### src/rtl/hlink_arb_pkg.sv
// Shared definitions for the core-to-core link write arbiter.
package hlink_arb_pkg;

  localparam int unsigned MAC_MULT_NUM   = 4;
  localparam int unsigned IDATA_WIDTH    = 8;
  localparam int unsigned CREDIT_MAX_DEF = 4;

  typedef enum logic {
    IDLE = 1'b0,
    LOCK = 1'b1
  } arb_state_e;

  // Index width that stays legal for a single requester.
  function automatic int unsigned idx_w(input int unsigned n);
    return (n > 1) ? $clog2(n) : 1;
  endfunction

endpackage

### src/rtl/hlink_arb_if.sv
// Requester handshake, credit return and link write-port signals.
interface hlink_arb_if
  import hlink_arb_pkg::*;
#(
  parameter int unsigned N_REQ      = 3,
  parameter int unsigned DATA_WIDTH = MAC_MULT_NUM * IDATA_WIDTH,
  parameter int unsigned IDW        = idx_w(N_REQ)
);

  logic [N_REQ-1:0]            req_valid;
  logic [N_REQ*DATA_WIDTH-1:0] req_data;
  logic [N_REQ-1:0]            req_last;
  logic [N_REQ-1:0]            req_ready;
  logic                        credit_ret;
  logic [DATA_WIDTH-1:0]       hlink_wdata;
  logic                        hlink_wen;
  logic [IDW-1:0]              grant_id;
  logic                        busy;
  logic                        credit_err;

  modport slave (
    input  req_valid, req_data, req_last, credit_ret,
    output req_ready, hlink_wdata, hlink_wen, grant_id, busy, credit_err
  );

  modport master (
    output req_valid, req_data, req_last, credit_ret,
    input  req_ready, hlink_wdata, hlink_wen, grant_id, busy, credit_err
  );

endinterface

### src/rtl/hlink_arb_rr_pick.sv
// Combinational round-robin picker: first request found searching upward from ptr_i+1.
module rr_pick #(
  parameter int unsigned N   = 3,
  parameter int unsigned IDW = 2
) (
  input  logic [N-1:0]   req_i,
  input  logic [IDW-1:0] ptr_i,
  output logic [N-1:0]   gnt_o,
  output logic [IDW-1:0] idx_o,
  output logic           any_o
);

  int unsigned c;

  always_comb begin
    gnt_o = '0;
    idx_o = '0;
    any_o = 1'b0;
    c     = 0;
    for (int unsigned k = 1; k <= N; k++) begin
      c = (32'(ptr_i) + k) % N;
      if (!any_o && req_i[c[IDW-1:0]]) begin
        any_o              = 1'b1;
        gnt_o[c[IDW-1:0]]  = 1'b1;
        idx_o              = c[IDW-1:0];
      end
    end
  end

endmodule

### src/rtl/hlink_arb.sv
// Packet-locking round-robin arbiter for a credit-controlled link write port.
module hlink_arb
  import hlink_arb_pkg::*;
#(
  parameter int unsigned N_REQ      = 3,
  parameter int unsigned DATA_WIDTH = MAC_MULT_NUM * IDATA_WIDTH,
  parameter int unsigned CREDIT_MAX = CREDIT_MAX_DEF
) (
  input  logic       clk,
  input  logic       rstn,
  hlink_arb_if.slave bus
);

  localparam int unsigned    IDW       = idx_w(N_REQ);
  localparam logic [3:0]     CRED_FULL = 4'(CREDIT_MAX);
  localparam logic [IDW-1:0] PTR_RST   = IDW'(N_REQ - 1);

  arb_state_e            state_q, state_d;
  logic [IDW-1:0]        owner_q, owner_d;
  logic [IDW-1:0]        rr_q, rr_d;
  logic [3:0]            cred_q, cred_d;
  logic                  err_q, err_d;
  logic                  wen_q;
  logic [DATA_WIDTH-1:0] wdata_q;
  logic [IDW-1:0]        gid_q;

  logic [N_REQ-1:0]      win_gnt;
  logic [IDW-1:0]        win_idx;
  logic                  win_any;
  logic [N_REQ-1:0]      ready;
  logic [IDW-1:0]        cur;
  logic                  accept;
  logic                  cur_last;
  logic [DATA_WIDTH-1:0] cur_data;

  rr_pick #(
    .N   (N_REQ),
    .IDW (IDW)
  ) u_pick (
    .req_i (bus.req_valid),
    .ptr_i (rr_q),
    .gnt_o (win_gnt),
    .idx_o (win_idx),
    .any_o (win_any)
  );

  always_comb begin
    state_d  = state_q;
    owner_d  = owner_q;
    rr_d     = rr_q;
    cred_d   = cred_q;
    err_d    = err_q;
    ready    = '0;
    cur_data = '0;
    cur      = (state_q == LOCK) ? owner_q : win_idx;

    if (cred_q != '0) begin
      if (state_q == LOCK) ready[owner_q] = 1'b1;
      else                 ready          = win_gnt;
    end

    accept   = |(ready & bus.req_valid);
    cur_last = bus.req_last[cur];
    for (int unsigned i = 0; i < N_REQ; i++) begin
      if (cur == IDW'(i)) cur_data = bus.req_data[i*DATA_WIDTH +: DATA_WIDTH];
    end

    if (accept) begin
      if (cur_last) begin
        state_d = IDLE;
        rr_d    = cur;
      end else if (state_q == IDLE) begin
        state_d = LOCK;
        owner_d = cur;
      end
    end

    // Simultaneous accept and return cancel out; overflow is dropped and flagged.
    if (accept && !bus.credit_ret) begin
      cred_d = cred_q - 4'd1;
    end else if (!accept && bus.credit_ret) begin
      if (cred_q >= CRED_FULL) err_d  = 1'b1;
      else                     cred_d = cred_q + 4'd1;
    end
  end

  always_ff @(posedge clk or negedge rstn) begin
    if (!rstn) begin
      state_q <= IDLE;
      owner_q <= '0;
      rr_q    <= PTR_RST;
      cred_q  <= CRED_FULL;
      err_q   <= 1'b0;
      wen_q   <= 1'b0;
      wdata_q <= '0;
      gid_q   <= '0;
    end else begin
      state_q <= state_d;
      owner_q <= owner_d;
      rr_q    <= rr_d;
      cred_q  <= cred_d;
      err_q   <= err_d;
      wen_q   <= accept;
      if (accept) begin
        wdata_q <= cur_data;
        gid_q   <= cur;
      end
    end
  end

  assign bus.req_ready   = ready;
  assign bus.hlink_wen   = wen_q;
  assign bus.hlink_wdata = wdata_q;
  assign bus.grant_id    = gid_q;
  assign bus.busy        = (state_q == LOCK);
  assign bus.credit_err  = err_q;

  logic unused_any;
  assign unused_any = win_any;

endmodule

### src/flat_wrapper.sv
// flat-port wrapper written by rule: the top's interface ports become plain ports
module hlink_arb_flat import hlink_arb_pkg::*;
#(
  parameter int unsigned N_REQ      = 3,
  parameter int unsigned DATA_WIDTH = MAC_MULT_NUM * IDATA_WIDTH,
  parameter int unsigned CREDIT_MAX = CREDIT_MAX_DEF
)
  (clk, rstn, bus_req_valid, bus_req_data, bus_req_last, bus_credit_ret, bus_req_ready, bus_hlink_wdata, bus_hlink_wen, bus_grant_id, bus_busy, bus_credit_err);
  hlink_arb_if #(.N_REQ(N_REQ), .DATA_WIDTH(DATA_WIDTH)) bus_i ();
  input  logic clk;
  input  logic rstn;
  input wire logic [$bits(bus_i.req_valid)-1:0] bus_req_valid;
  input wire logic [$bits(bus_i.req_data)-1:0] bus_req_data;
  input wire logic [$bits(bus_i.req_last)-1:0] bus_req_last;
  input wire logic [$bits(bus_i.credit_ret)-1:0] bus_credit_ret;
  output wire logic [$bits(bus_i.req_ready)-1:0] bus_req_ready;
  output wire logic [$bits(bus_i.hlink_wdata)-1:0] bus_hlink_wdata;
  output wire logic [$bits(bus_i.hlink_wen)-1:0] bus_hlink_wen;
  output wire logic [$bits(bus_i.grant_id)-1:0] bus_grant_id;
  output wire logic [$bits(bus_i.busy)-1:0] bus_busy;
  output wire logic [$bits(bus_i.credit_err)-1:0] bus_credit_err;
  assign bus_i.req_valid = bus_req_valid;
  assign bus_i.req_data = bus_req_data;
  assign bus_i.req_last = bus_req_last;
  assign bus_i.credit_ret = bus_credit_ret;
  assign bus_req_ready = bus_i.req_ready;
  assign bus_hlink_wdata = bus_i.hlink_wdata;
  assign bus_hlink_wen = bus_i.hlink_wen;
  assign bus_grant_id = bus_i.grant_id;
  assign bus_busy = bus_i.busy;
  assign bus_credit_err = bus_i.credit_err;
  hlink_arb #(.N_REQ(N_REQ), .DATA_WIDTH(DATA_WIDTH), .CREDIT_MAX(CREDIT_MAX)) u_core (.clk(clk), .rstn(rstn), .bus(bus_i));
endmodule
### config.mk
export PLATFORM = asap7
export DESIGN_NAME = hlink_arb_flat
export DESIGN_NICKNAME = d
export VERILOG_FILES = /design/src/rtl/hlink_arb_pkg.sv /design/src/rtl/hlink_arb_if.sv /design/src/rtl/hlink_arb_rr_pick.sv /design/src/rtl/hlink_arb.sv /design/src/flat_wrapper.sv
export SDC_FILE = /design/constraint.sdc
export NUM_CORES = 1
export LEC_CHECK = 0
export ABC_AREA = 1
export BUFFER_PORTS_ARGS = -buffer_cell BUFx2_ASAP7_75t_R
export CAP_MARGIN = 15
export CELL_PAD_IN_SITES_DETAIL_PLACEMENT = 1
export CELL_PAD_IN_SITES_GLOBAL_PLACEMENT = 2
export CORE_UTILIZATION = 30
export CORNER = WC
export CTS_CLUSTER_DIAMETER = 5
export DETAILED_ROUTE_END_ITERATION = 16
export GPL_ROUTABILITY_DRIVEN = 0
export GPL_TIMING_DRIVEN = 0
export MAX_ROUTING_LAYER = M5
export PLACE_DENSITY = 0.84
export SYNTH_ARGS = -nofsm -noshare
export SYNTH_HDL_FRONTEND = slang
export SYNTH_SLANG_ARGS = --single-unit
### constraint.sdc
# times in ps, capacitances in fF
create_clock -name clk -period 810 [get_ports clk]
set_input_delay 121.5 -clock clk [delete_from_list [all_inputs] [get_ports clk]]
set_output_delay 121.5 -clock clk [all_outputs]
set_load 0.5 [all_outputs]
==> impl_metrics.py, run 1 <==
metrics = {
    "sta": {
        "max_freq_mhz": 1320,
        "final.setup.tns_ps": 0,
        "slew_headroom_pct": 57.2,
        "tightest_slew_ps": 137,
        "report.final.hold_viol_count": 0,
        "fin_skew_ps": 4.93,
        "period_minus_slack_ps": 760,
        "setup_viol": 0,
        "period_share_pct": 93.8,
        "whs_ps": 33.8,
        "rsz0062_at_grt": "false",
        "drv_slew": 0,
    },
    "floorplanning": {
        "chipWidth_um": 14.4,
        "rows": 45,
        "io_pins": 145,
        "initial_core_util_pct": 30.8,
        "core_area_um2": 151,
        "die_y_um": 14.4,
        "die_area_um2": 209,
    },
    "clocking": {
        "ctsResizeCount": 0,
        "cts_tree": "built",
        "root_buffer": "BUFx4",
        "numCtsBuffers": 5,
        "clock-sinks": 45,
        "clk_pin_slew_ps": 41,
        "post-cts-setup-buffers": 0,
        "ctsHoldBuffers": 0,
        "htree_levels": 2,
        "clk_path_buf_depth": 2,
        "worstSkewPairLatency_ps": 85,
    },
    "routing": {
        "drt_iter0_drc": 81,
        "wirelength_mm": 1.45,
        "vias": 4312,
        "ant_nets": 0,
        "wl_per_cell_um": 2.15,
        "drc": 0,
        "drt-pass1-iter-count": 3,
        "viasPerCell": 6.41,
    },
    "pwr": {
        "power.density_nw_per_um2": 7790,
        "leakage_nw": 575,
        "ir_drop_mv": 1.28,
    },
    "critical_path": {
        "path_class": "flop to flop",
        "crit_path_end_kind": "flop",
        "critPathLaunchType": "flop",
        "crit_path_start": "u_core.rr_q[0]",
        "r2r_start": "u_core.rr_q[0]",
        "path_max_fanout": 9,
        "crit_arrival_ps": 818,
        "critPathRequiredTime_ps": 868,
    },
    "synthesis": {
        "syn_avg_cell_area_um2": 0.120,
        "yosysUniqueCellTypes": 29,
        "syn_area_um2": 46.5,
        "seq_area_frac_synth_pct": 36.7,
        "yosys-top-cells-area": "DFFASRHQNx1 37%, AO21x1 18%, AND3x1 6.8%",
        "yosysTopAreaCellShare_pct": 36.7,
        "ys_ff_latch": 45,
        "ys_warn_count": 1,
        "syn_inst": 387,
        "yosys.area.top_type": "DFFASRHQNx1",
    },
    "finish": {
        "drive_gt1_share_pct": 37.4,
        "finalNetCount": 688,
        "stdcell_area_um2": 62.6,
        "final_util_pct": 41.5,
        "n_antenna_cell": 0,
        "syn2layout_area_growth_pct": 34.6,
    },
    "placement": {
        "port_buffers": 143,
        "placed_cell_area_um2": 61.5,
        "hpwlAfterDp_mm": 1.16,
    },
    "grt": {
        "grt_pass1_vias": 4335,
        "grt_max_degree": 46,
        "grt_pass1_wl_mm": 2.25,
        "overflow": 0,
        "track_usage_pct": 11.0,
    },
    "run_status": {
        "status": "finished clean",
    },
    "flow_run": {
        "maxCapViolCount": 0,
    },
    "worst_hold_path": {
        "min_path_type": "primary input to async pin",
    },
}
[cell type report]
| type | instances | area [um2] |
|---|---|---|
| Fill cell | 1070 | 88.3 |
| Timing Repair Buffer | 144 | 10.8 |
| Clock inverter | 3 | 0.262 |
| Tap cell | 90 | 2.62 |
| Tie cell | 45 | 1.97 |
| Multi-Input combinational cell | 247 | 24.3 |
| Clock buffer | 5 | 0.510 |
| Inverter | 69 | 3.09 |
| Buffer | 25 | 1.98 |
| Sequential cell | 45 | 17.1 |
[placed cells by master, fill, tap and decap left out, drive strengths merged]
master / count
BUF: 174
AO21: 94
INV: 72
DFFASRHQN: 45
TIEHI: 45
AND3: 36
OA21: 28
NAND2: 18
OAI21: 17
NOR2: 13
AOI21: 12
NAND3: 5
AND2: 4
NOR3: 4
AO32: 4
AO22: 3
AND5: 2
XOR2: 2
OR5: 1
AND4: 1
AOI22: 1
OR2: 1
FA: 1
[critical path, cell delays in order, from the launching register on]
cell and delay (ps):
DFFASRHQNx1 97, BUFx4f 44, XOR2x2 68, INVx2 21, NAND2x1 20, NAND2x1 23
NAND2x2 25, OAI21x1 25, OAI21x1 70, NOR3x1 50, AOI21x1 78, AOI21x1 56
FAx1 55, INVx1 35, OA21x2 44, AOI21x1 17
[metrics by stage]
step | power, W | worst slack [ps] | instances
after detailed placement | 0.000462 | 26.4 | 664
final | 0.000487 | 50.2 | 673
after global routing | 0.000513 | 0.343 | 673
after global placement | 0.000457 | 36.4 | 664
after floorplan | 0.000385 | 145 | 431
after CTS | 0.000491 | 43.0 | 672
[power breakdown]
group | internal (W) | total [W] | switching (W)
Sequential | 0.0000905 | 0.0000993 | 0.00000869
Combinational | 0.000176 | 0.000359 | 0.000183
Clock | 0.0000104 | 0.0000288 | 0.0000184
Total | 0.000277 | 0.000487 | 0.000210
[flip-flops by register name, indices dropped and copies added, names as in the netlist]
name / cells
u_core.bus.hlink_wdata: 32
u_core.bus.grant_id: 2
u_core.owner_q: 2
u_core.bus.busy: 1
u_core.cred_q: 4
u_core.bus.hlink_wen: 1
u_core.bus.credit_err: 1
u_core.rr_q: 2
[final timing paths]
| path | endpoint | slack [ps] | cells after the start |
|---|---|---|---|
| hold reg to reg | u_core.cred_q[3] | 80 | 1 |
| max in group asynchronous | u_core.rr_q[1] | 655 | 2 |
| setup / recovery | u_core.cred_q[2] | 50 | 15 |
| min in group clk | u_core.cred_q[3] | 80 | 1 |
| hold / removal | u_core.bus.hlink_wdata[16] | 34 | 1 |
| setup reg to reg | u_core.cred_q[2] | 50 | 15 |
[routing by layer]
| metal | vias to the layer above | wire length [um] | GRT usage [%] |
|---|---|---|---|
| M1 | 1635 | - | - |
| M2 | 2312 | 557 | 19.0 |
| M3 | 268 | 662 | 16.3 |
| M4 | 97 | 128 | 2.66 |
| M5 | 0 | 97 | 3.56 |
| M6 | 0 | 0 | - |
| M7 | - | 0 | - |
[cell families (layout without fill, tap and decap cells)]
family | after synthesis | in the layout | share of synthesized area (%)
flip-flops | 45 | 45 | 36.7
XOR/XNOR | 2 | 2 | 0.690
AO/OA/AOI/OAI | 159 | 159 | 33.3
other | 1 | 45 | 0.0941
AND/OR/NAND/NOR | 85 | 85 | 17.9
buffers and inverters | 94 | 246 | 10.9
adder cells (fa/ha/maj) | 1 | 1 | 0.439
[cells in the mapped netlist]
master / n
BUFx3: 3
DFFASRHQNx1: 45
INVx2: 3
OA21x2: 28
NAND2x2: 2
NAND2x1: 16
OAI21x1: 17
OR5x1: 1
NOR3x1: 4
BUFx4f: 1
NOR2x1: 13
XOR2x2: 2
AO32x1: 4
OR2x2: 1
INVx3: 1
TIEHIx1: 1
AND2x2: 4
AOI22x1: 1
BUFx6f: 1
AO21x1: 94
AND3x1: 36
AOI21x1: 12
AO22x1: 3
NAND3x1: 5
AND5x1: 2
FAx1: 1
BUFx2: 20
INVx1: 65
AND4x1: 1
Note: power is estimated with default switching activity, not from simulation.
==> run 2: changes to the inputs <==
Settings changed: CTS_BUF_LIST set to BUFx2_ASAP7_75t_R, CTS_CLUSTER_DIAMETER 5 to 20.
==> impl_metrics.py, run 2 (synthesis results as in run 1) <==
metrics = {
    "routing": {
        "drc": 0,
        "wirelength_mm": 1.45,
        "drt-pass1-iter-count": 3,
        "viasPerCell": 6.37,
        "wl_per_cell_um": 2.14,
        "wl_m3_um": 659,
        "vias": 4303,
        "m2Wirelength_um": 567,
        "wl_m4_um": 124,
        "ant_nets": 0,
        "drt_iter0_drc": 76,
    },
    "clocking": {
        "clk_path_buf_depth": 2,
        "htree_levels": 2,
        "numCtsBuffers": 5,
        "clk_pin_slew_ps": 69,
        "ctsHoldBuffers": 0,
        "root_buffer": "BUFx2",
        "clock-sinks": 45,
        "worstSkewPairLatency_ps": 89,
        "cts_tree": "built",
    },
    "grt": {
        "overflow": 0,
        "grt_pass1_vias": 4342,
        "grt_max_degree": 46,
        "grt_pass1_wl_mm": 2.25,
        "track_usage_pct": 11.0,
    },
    "sta": {
        "report.final.hold_viol_count": 0,
        "drv_slew": 0,
        "max_freq_mhz": 1310,
        "setup_viol": 0,
        "final.setup.tns_ps": 0,
        "period_minus_slack_ps": 766,
        "slew_headroom_pct": 58.0,
        "rsz0062_at_grt": "false",
        "fin_skew_ps": 9.63,
        "whs_ps": 22.4,
        "tightest_slew_ps": 135,
        "period_share_pct": 94.5,
    },
    "critical_path": {
        "regToRegSetupSlack_ps": 100,
        "r2r_start": "u_core.rr_q[0]",
        "crit_path_end_kind": "primary output",
        "path_class": "flop to primary output",
        "ff2ff_path_depth": 15,
        "reg2reg_to": "u_core.cred_q[2]",
        "path_max_fanout": 10,
        "critPathLaunchType": "flop",
        "crit_arrival_ps": 644,
        "critPathRequiredTime_ps": 689,
    },
    "pwr": {
        "power.density_nw_per_um2": 7760,
        "ir_drop_mv": 1.41,
        "leakage_nw": 574,
    },
    "floorplanning": {
        "rows": 45,
        "io_pins": 145,
        "chipWidth_um": 14.4,
        "initial_core_util_pct": 30.8,
        "die_y_um": 14.4,
        "core_area_um2": 151,
        "die_area_um2": 209,
    },
    "flow_run": {
        "maxCapViolCount": 0,
    },
    "finish": {
        "final_util_pct": 41.5,
        "syn2layout_area_growth_pct": 34.8,
        "largest_reg_flops": 32,
        "stdcell_area_um2": 62.6,
        "finalNetCount": 691,
        "n_fill_cell": 1071,
        "mostFrequentLayoutCells": "170 x BUFx2, 94 x AO21x1, 65 x INVx1",
        "n_antenna_cell": 0,
        "final_common_cell": "BUFx2",
        "drive_gt1_share_pct": 37.7,
    },
    "placement": {
        "port_buffers": 143,
        "placed_cell_area_um2": 61.5,
        "hpwlAfterDp_mm": 1.16,
    },
    "run_status": {
        "status": "finished clean",
    },
    "worst_hold_path": {
        "min_path_type": "primary input to async pin",
    },
}
## run 2: power by group
part | leakage, nW | switching (W) | internal (W) | total (W)
logic | 460 | 0.000183 | 0.000178 | 0.000362
registers | 106 | 0.00000868 | 0.0000904 | 0.0000992
clock network | 8.96 | 0.0000185 | 0.00000668 | 0.0000252
## run 2: per-layer routing
metal | GRT usage, % | share of wire [%] | vias to the layer above
M1 | - | - | 1641
M2 | 19.0 | 39 | 2303
M3 | 16.3 | 46 | 261
M4 | 2.66 | 8.6 | 98
M5 | 3.50 | 6.6 | 0
M6 | - | 0 | 0
M7 | - | 0 | -
## run 2: through the flow
stage / power [W] / setup WS, ps / cells
global route: 0.000512 / 7.34 / 676
global placement: 0.000457 / 36.4 / 664
floorplan: 0.000385 / 145 / 431
detailed placement: 0.000462 / 26.4 / 664
finish: 0.000486 / 44.4 / 676
CTS: 0.000487 / 35.5 / 672
## run 2: critical path, stage by stage, from the launching register on
cell	delay [ps]
DFFASRHQNx1	104
BUFx4f	44
XOR2x2	68
INVx2	21
NAND2x1	20
NAND2x1	23
NAND2x2	25
OAI21x1	25
OAI21x1	70
BUFx2	84
NOR2x1	31
BUFx2	36
## run 2: worst max path at each step
stage | from | endpoint | slack, ps | depth (start not counted)
2_1_floorplan | u_core.rr_q[0] | u_core.cred_q[2] | 145 | 15
3_3_place_gp | bus_req_valid[1] | u_core.cred_q[2] | 36 | 15
3_5_place_dp | bus_req_valid[1] | u_core.cred_q[2] | 26 | 15
4_1_cts | u_core.rr_q[0] | u_core.cred_q[2] | 36 | 15
5_1_grt | u_core.rr_q[0] | bus_req_ready[2] | 7 | 11
6_report | u_core.rr_q[0] | bus_req_ready[2] | 44 | 11
## run 2: layout make-up
type | count | area [um2] | area share [%]
Buffer | 25 | 1.98 | 3.17
Clock inverter | 3 | 0.262 | 0.419
Sequential cell | 45 | 17.1 | 27.2
Tie cell | 45 | 1.97 | 3.14
Inverter | 69 | 3.09 | 4.93
Clock buffer | 5 | 0.365 | 0.582
Tap cell | 90 | 2.62 | 4.19
Timing Repair Buffer | 147 | 11.0 | 17.5
Multi-Input combinational cell | 247 | 24.3 | 38.8
## run 2: timing repair
item / in CTS / in global routing
resized for setup: 0 / 0
setup endpoints to repair: 0 / 2
setup buffers: 0 / 3
==> run 3: changes to the inputs <==
Settings changed: BUFFER_PORTS_ARGS -buffer_cell BUFx2_ASAP7_75t_R to -buffer_cell BUFx4_ASAP7_75t_R.
==> impl_metrics.py, run 3 (synthesis results as in run 1) <==
metrics = {
    "finish": {
        "stdcell_area_um2": 66.3,
        "largest_reg_flops": 32,
        "final_common_cell": "BUFx4",
        "drive_gt1_share_pct": 37.3,
        "syn2layout_area_growth_pct": 42.5,
        "finalNetCount": 687,
        "n_antenna_cell": 0,
        "n_fill_cell": 1059,
        "mostFrequentLayoutCells": "143 x BUFx4, 94 x AO21x1, 65 x INVx1",
    },
    "grt": {
        "grt_pass1_vias": 4212,
        "track_usage_pct": 10.9,
        "grt_pass1_wl_mm": 2.21,
        "grt_max_degree": 46,
        "overflow": 0,
    },
    "critical_path": {
        "cp-endpoint": "u_core.cred_q[2]",
        "reg2reg_to": "u_core.cred_q[2]",
        "regToRegSetupSlack_ps": 37,
        "ff2ff_path_depth": 15,
        "path_class": "flop to flop",
        "r2r_start": "u_core.rr_q[0]",
        "crit_arrival_ps": 833,
        "crit_path_end_kind": "flop",
        "critPathRequiredTime_ps": 870,
        "critPathLaunchType": "flop",
        "path_max_fanout": 9,
        "crit_path_start": "u_core.rr_q[0]",
    },
    "floorplanning": {
        "chipWidth_um": 14.4,
        "die_area_um2": 209,
        "die_y_um": 14.4,
        "initial_core_util_pct": 30.8,
        "core_area_um2": 151,
        "io_pins": 145,
        "rows": 45,
    },
    "routing": {
        "wirelength_mm": 1.44,
        "ant_nets": 0,
        "wl_per_cell_um": 2.14,
        "drc": 0,
        "wl_m4_um": 97,
        "drt-pass1-iter-count": 2,
        "m2Wirelength_um": 584,
        "wl_m3_um": 644,
        "drt_iter0_drc": 38,
        "viasPerCell": 6.32,
        "vias": 4250,
    },
    "placement": {
        "hpwlAfterDp_mm": 1.15,
        "port_buffers": 143,
        "placed_cell_area_um2": 65.6,
    },
    "sta": {
        "period_share_pct": 95.4,
        "tightest_slew_ps": 178,
        "slew_headroom_pct": 44.5,
        "drv_slew": 0,
        "setup_viol": 0,
        "max_freq_mhz": 1290,
        "period_minus_slack_ps": 773,
        "rsz0062_at_grt": "false",
        "final.setup.tns_ps": 0,
        "fin_skew_ps": 9.86,
        "report.final.hold_viol_count": 0,
    },
    "clocking": {
        "clk_path_buf_depth": 2,
        "cts_tree": "built",
        "ctsHoldBuffers": 0,
        "worstSkewPairLatency_ps": 89,
        "htree_levels": 2,
        "root_buffer": "BUFx2",
        "ctsResizeCount": 0,
        "numCtsBuffers": 5,
        "post-cts-setup-buffers": 0,
        "clk_pin_slew_ps": 67,
        "clock-sinks": 45,
    },
    "pwr": {
        "ir_drop_mv": 1.39,
        "combPwrFrac_pct": 75.3,
        "pwr-share-clk_pct": 4.9,
        "netSwitchingPower_w": 0.000209,
        "internal-power_w": 0.000291,
        "pwr-share-seq_pct": 19.8,
        "power.density_nw_per_um2": 7550,
        "p_sw_share_pct": 41.7,
        "leakage_nw": 673,
    },
    "run_status": {
        "status": "finished clean",
    },
    "worst_hold_path": {
        "min_path_type": "primary input to async pin",
    },
    "flow_run": {
        "maxCapViolCount": 0,
    },
}
run 3: per-stage QoR:
stage,cells,hold WS [ps],utilization [%],setup WS (ps),power [W]
after floorplan,431,77.0,-,145,0.000385
after global placement,664,79.5,43.5,37.8,0.000475
after detailed placement,664,80.5,43.5,20.2,0.000479
after CTS,672,49.9,43.9,32.8,0.000505
after global routing,672,44.1,43.9,3.11,0.000525
final,672,47.9,43.9,37.3,0.000500
run 3: worst min path at each step:
stage,from,endpoint,depth (start not counted)
floorplan,u_core.cred_q[3],u_core.cred_q[3],1
global placement,u_core.cred_q[3],u_core.cred_q[3],1
detailed placement,u_core.cred_q[3],u_core.cred_q[3],1
CTS,rstn,u_core.bus.hlink_wdata[16],1
global route,rstn,u_core.bus.hlink_wdata[16],1
finish,rstn,u_core.bus.hlink_wdata[16],1
run 3: critical path, cell delays in order (launching register included):
cell and delay [ps]:
DFFASRHQNx1 104, BUFx4f 44, XOR2x2 69, INVx2 21, NAND2x1 20, NAND2x1 23, NAND2x2 25, OAI21x1 25
OAI21x1 67, NOR3x1 50, AOI21x1 80, AOI21x1 57, FAx1 57, INVx1 35, OA21x2 44, AOI21x1 18
run 3: power by group through the flow:
stage | clock [W] | combinational [W] | sequential (W)
after floorplan | 0 | 0.000286 | 0.0000997
after global placement | 0 | 0.000375 | 0.000101
after detailed placement | 0 | 0.000378 | 0.000101
after CTS | 0.0000258 | 0.000380 | 0.0000992
after global routing | 0.0000273 | 0.000397 | 0.000100
final | 0.0000247 | 0.000377 | 0.0000989
run 3: layout make-up:
class                   instances  area, um2  area share [%]
clock buffers                   5      0.365           0.550
flip-flops and latches         45       17.1            25.7
tie cells                      45       1.97            2.97
well taps                      90       2.62            3.96
plain buffers                  25       1.98            2.99
multi-input cells             247       24.3            36.7
repair buffers                143       14.6            22.0
inverters                      69       3.09            4.67
clock inverters                 3      0.262           0.396
run 3: layer usage:
layer	up-vias	global-route usage [%]	share of wire [%]
M1	1633	-	-
M2	2286	18.9	41
M3	233	16.0	45
M4	98	2.00	6.8
M5	0	4.42	7.7
M6	0	-	0
M7	-	-	0
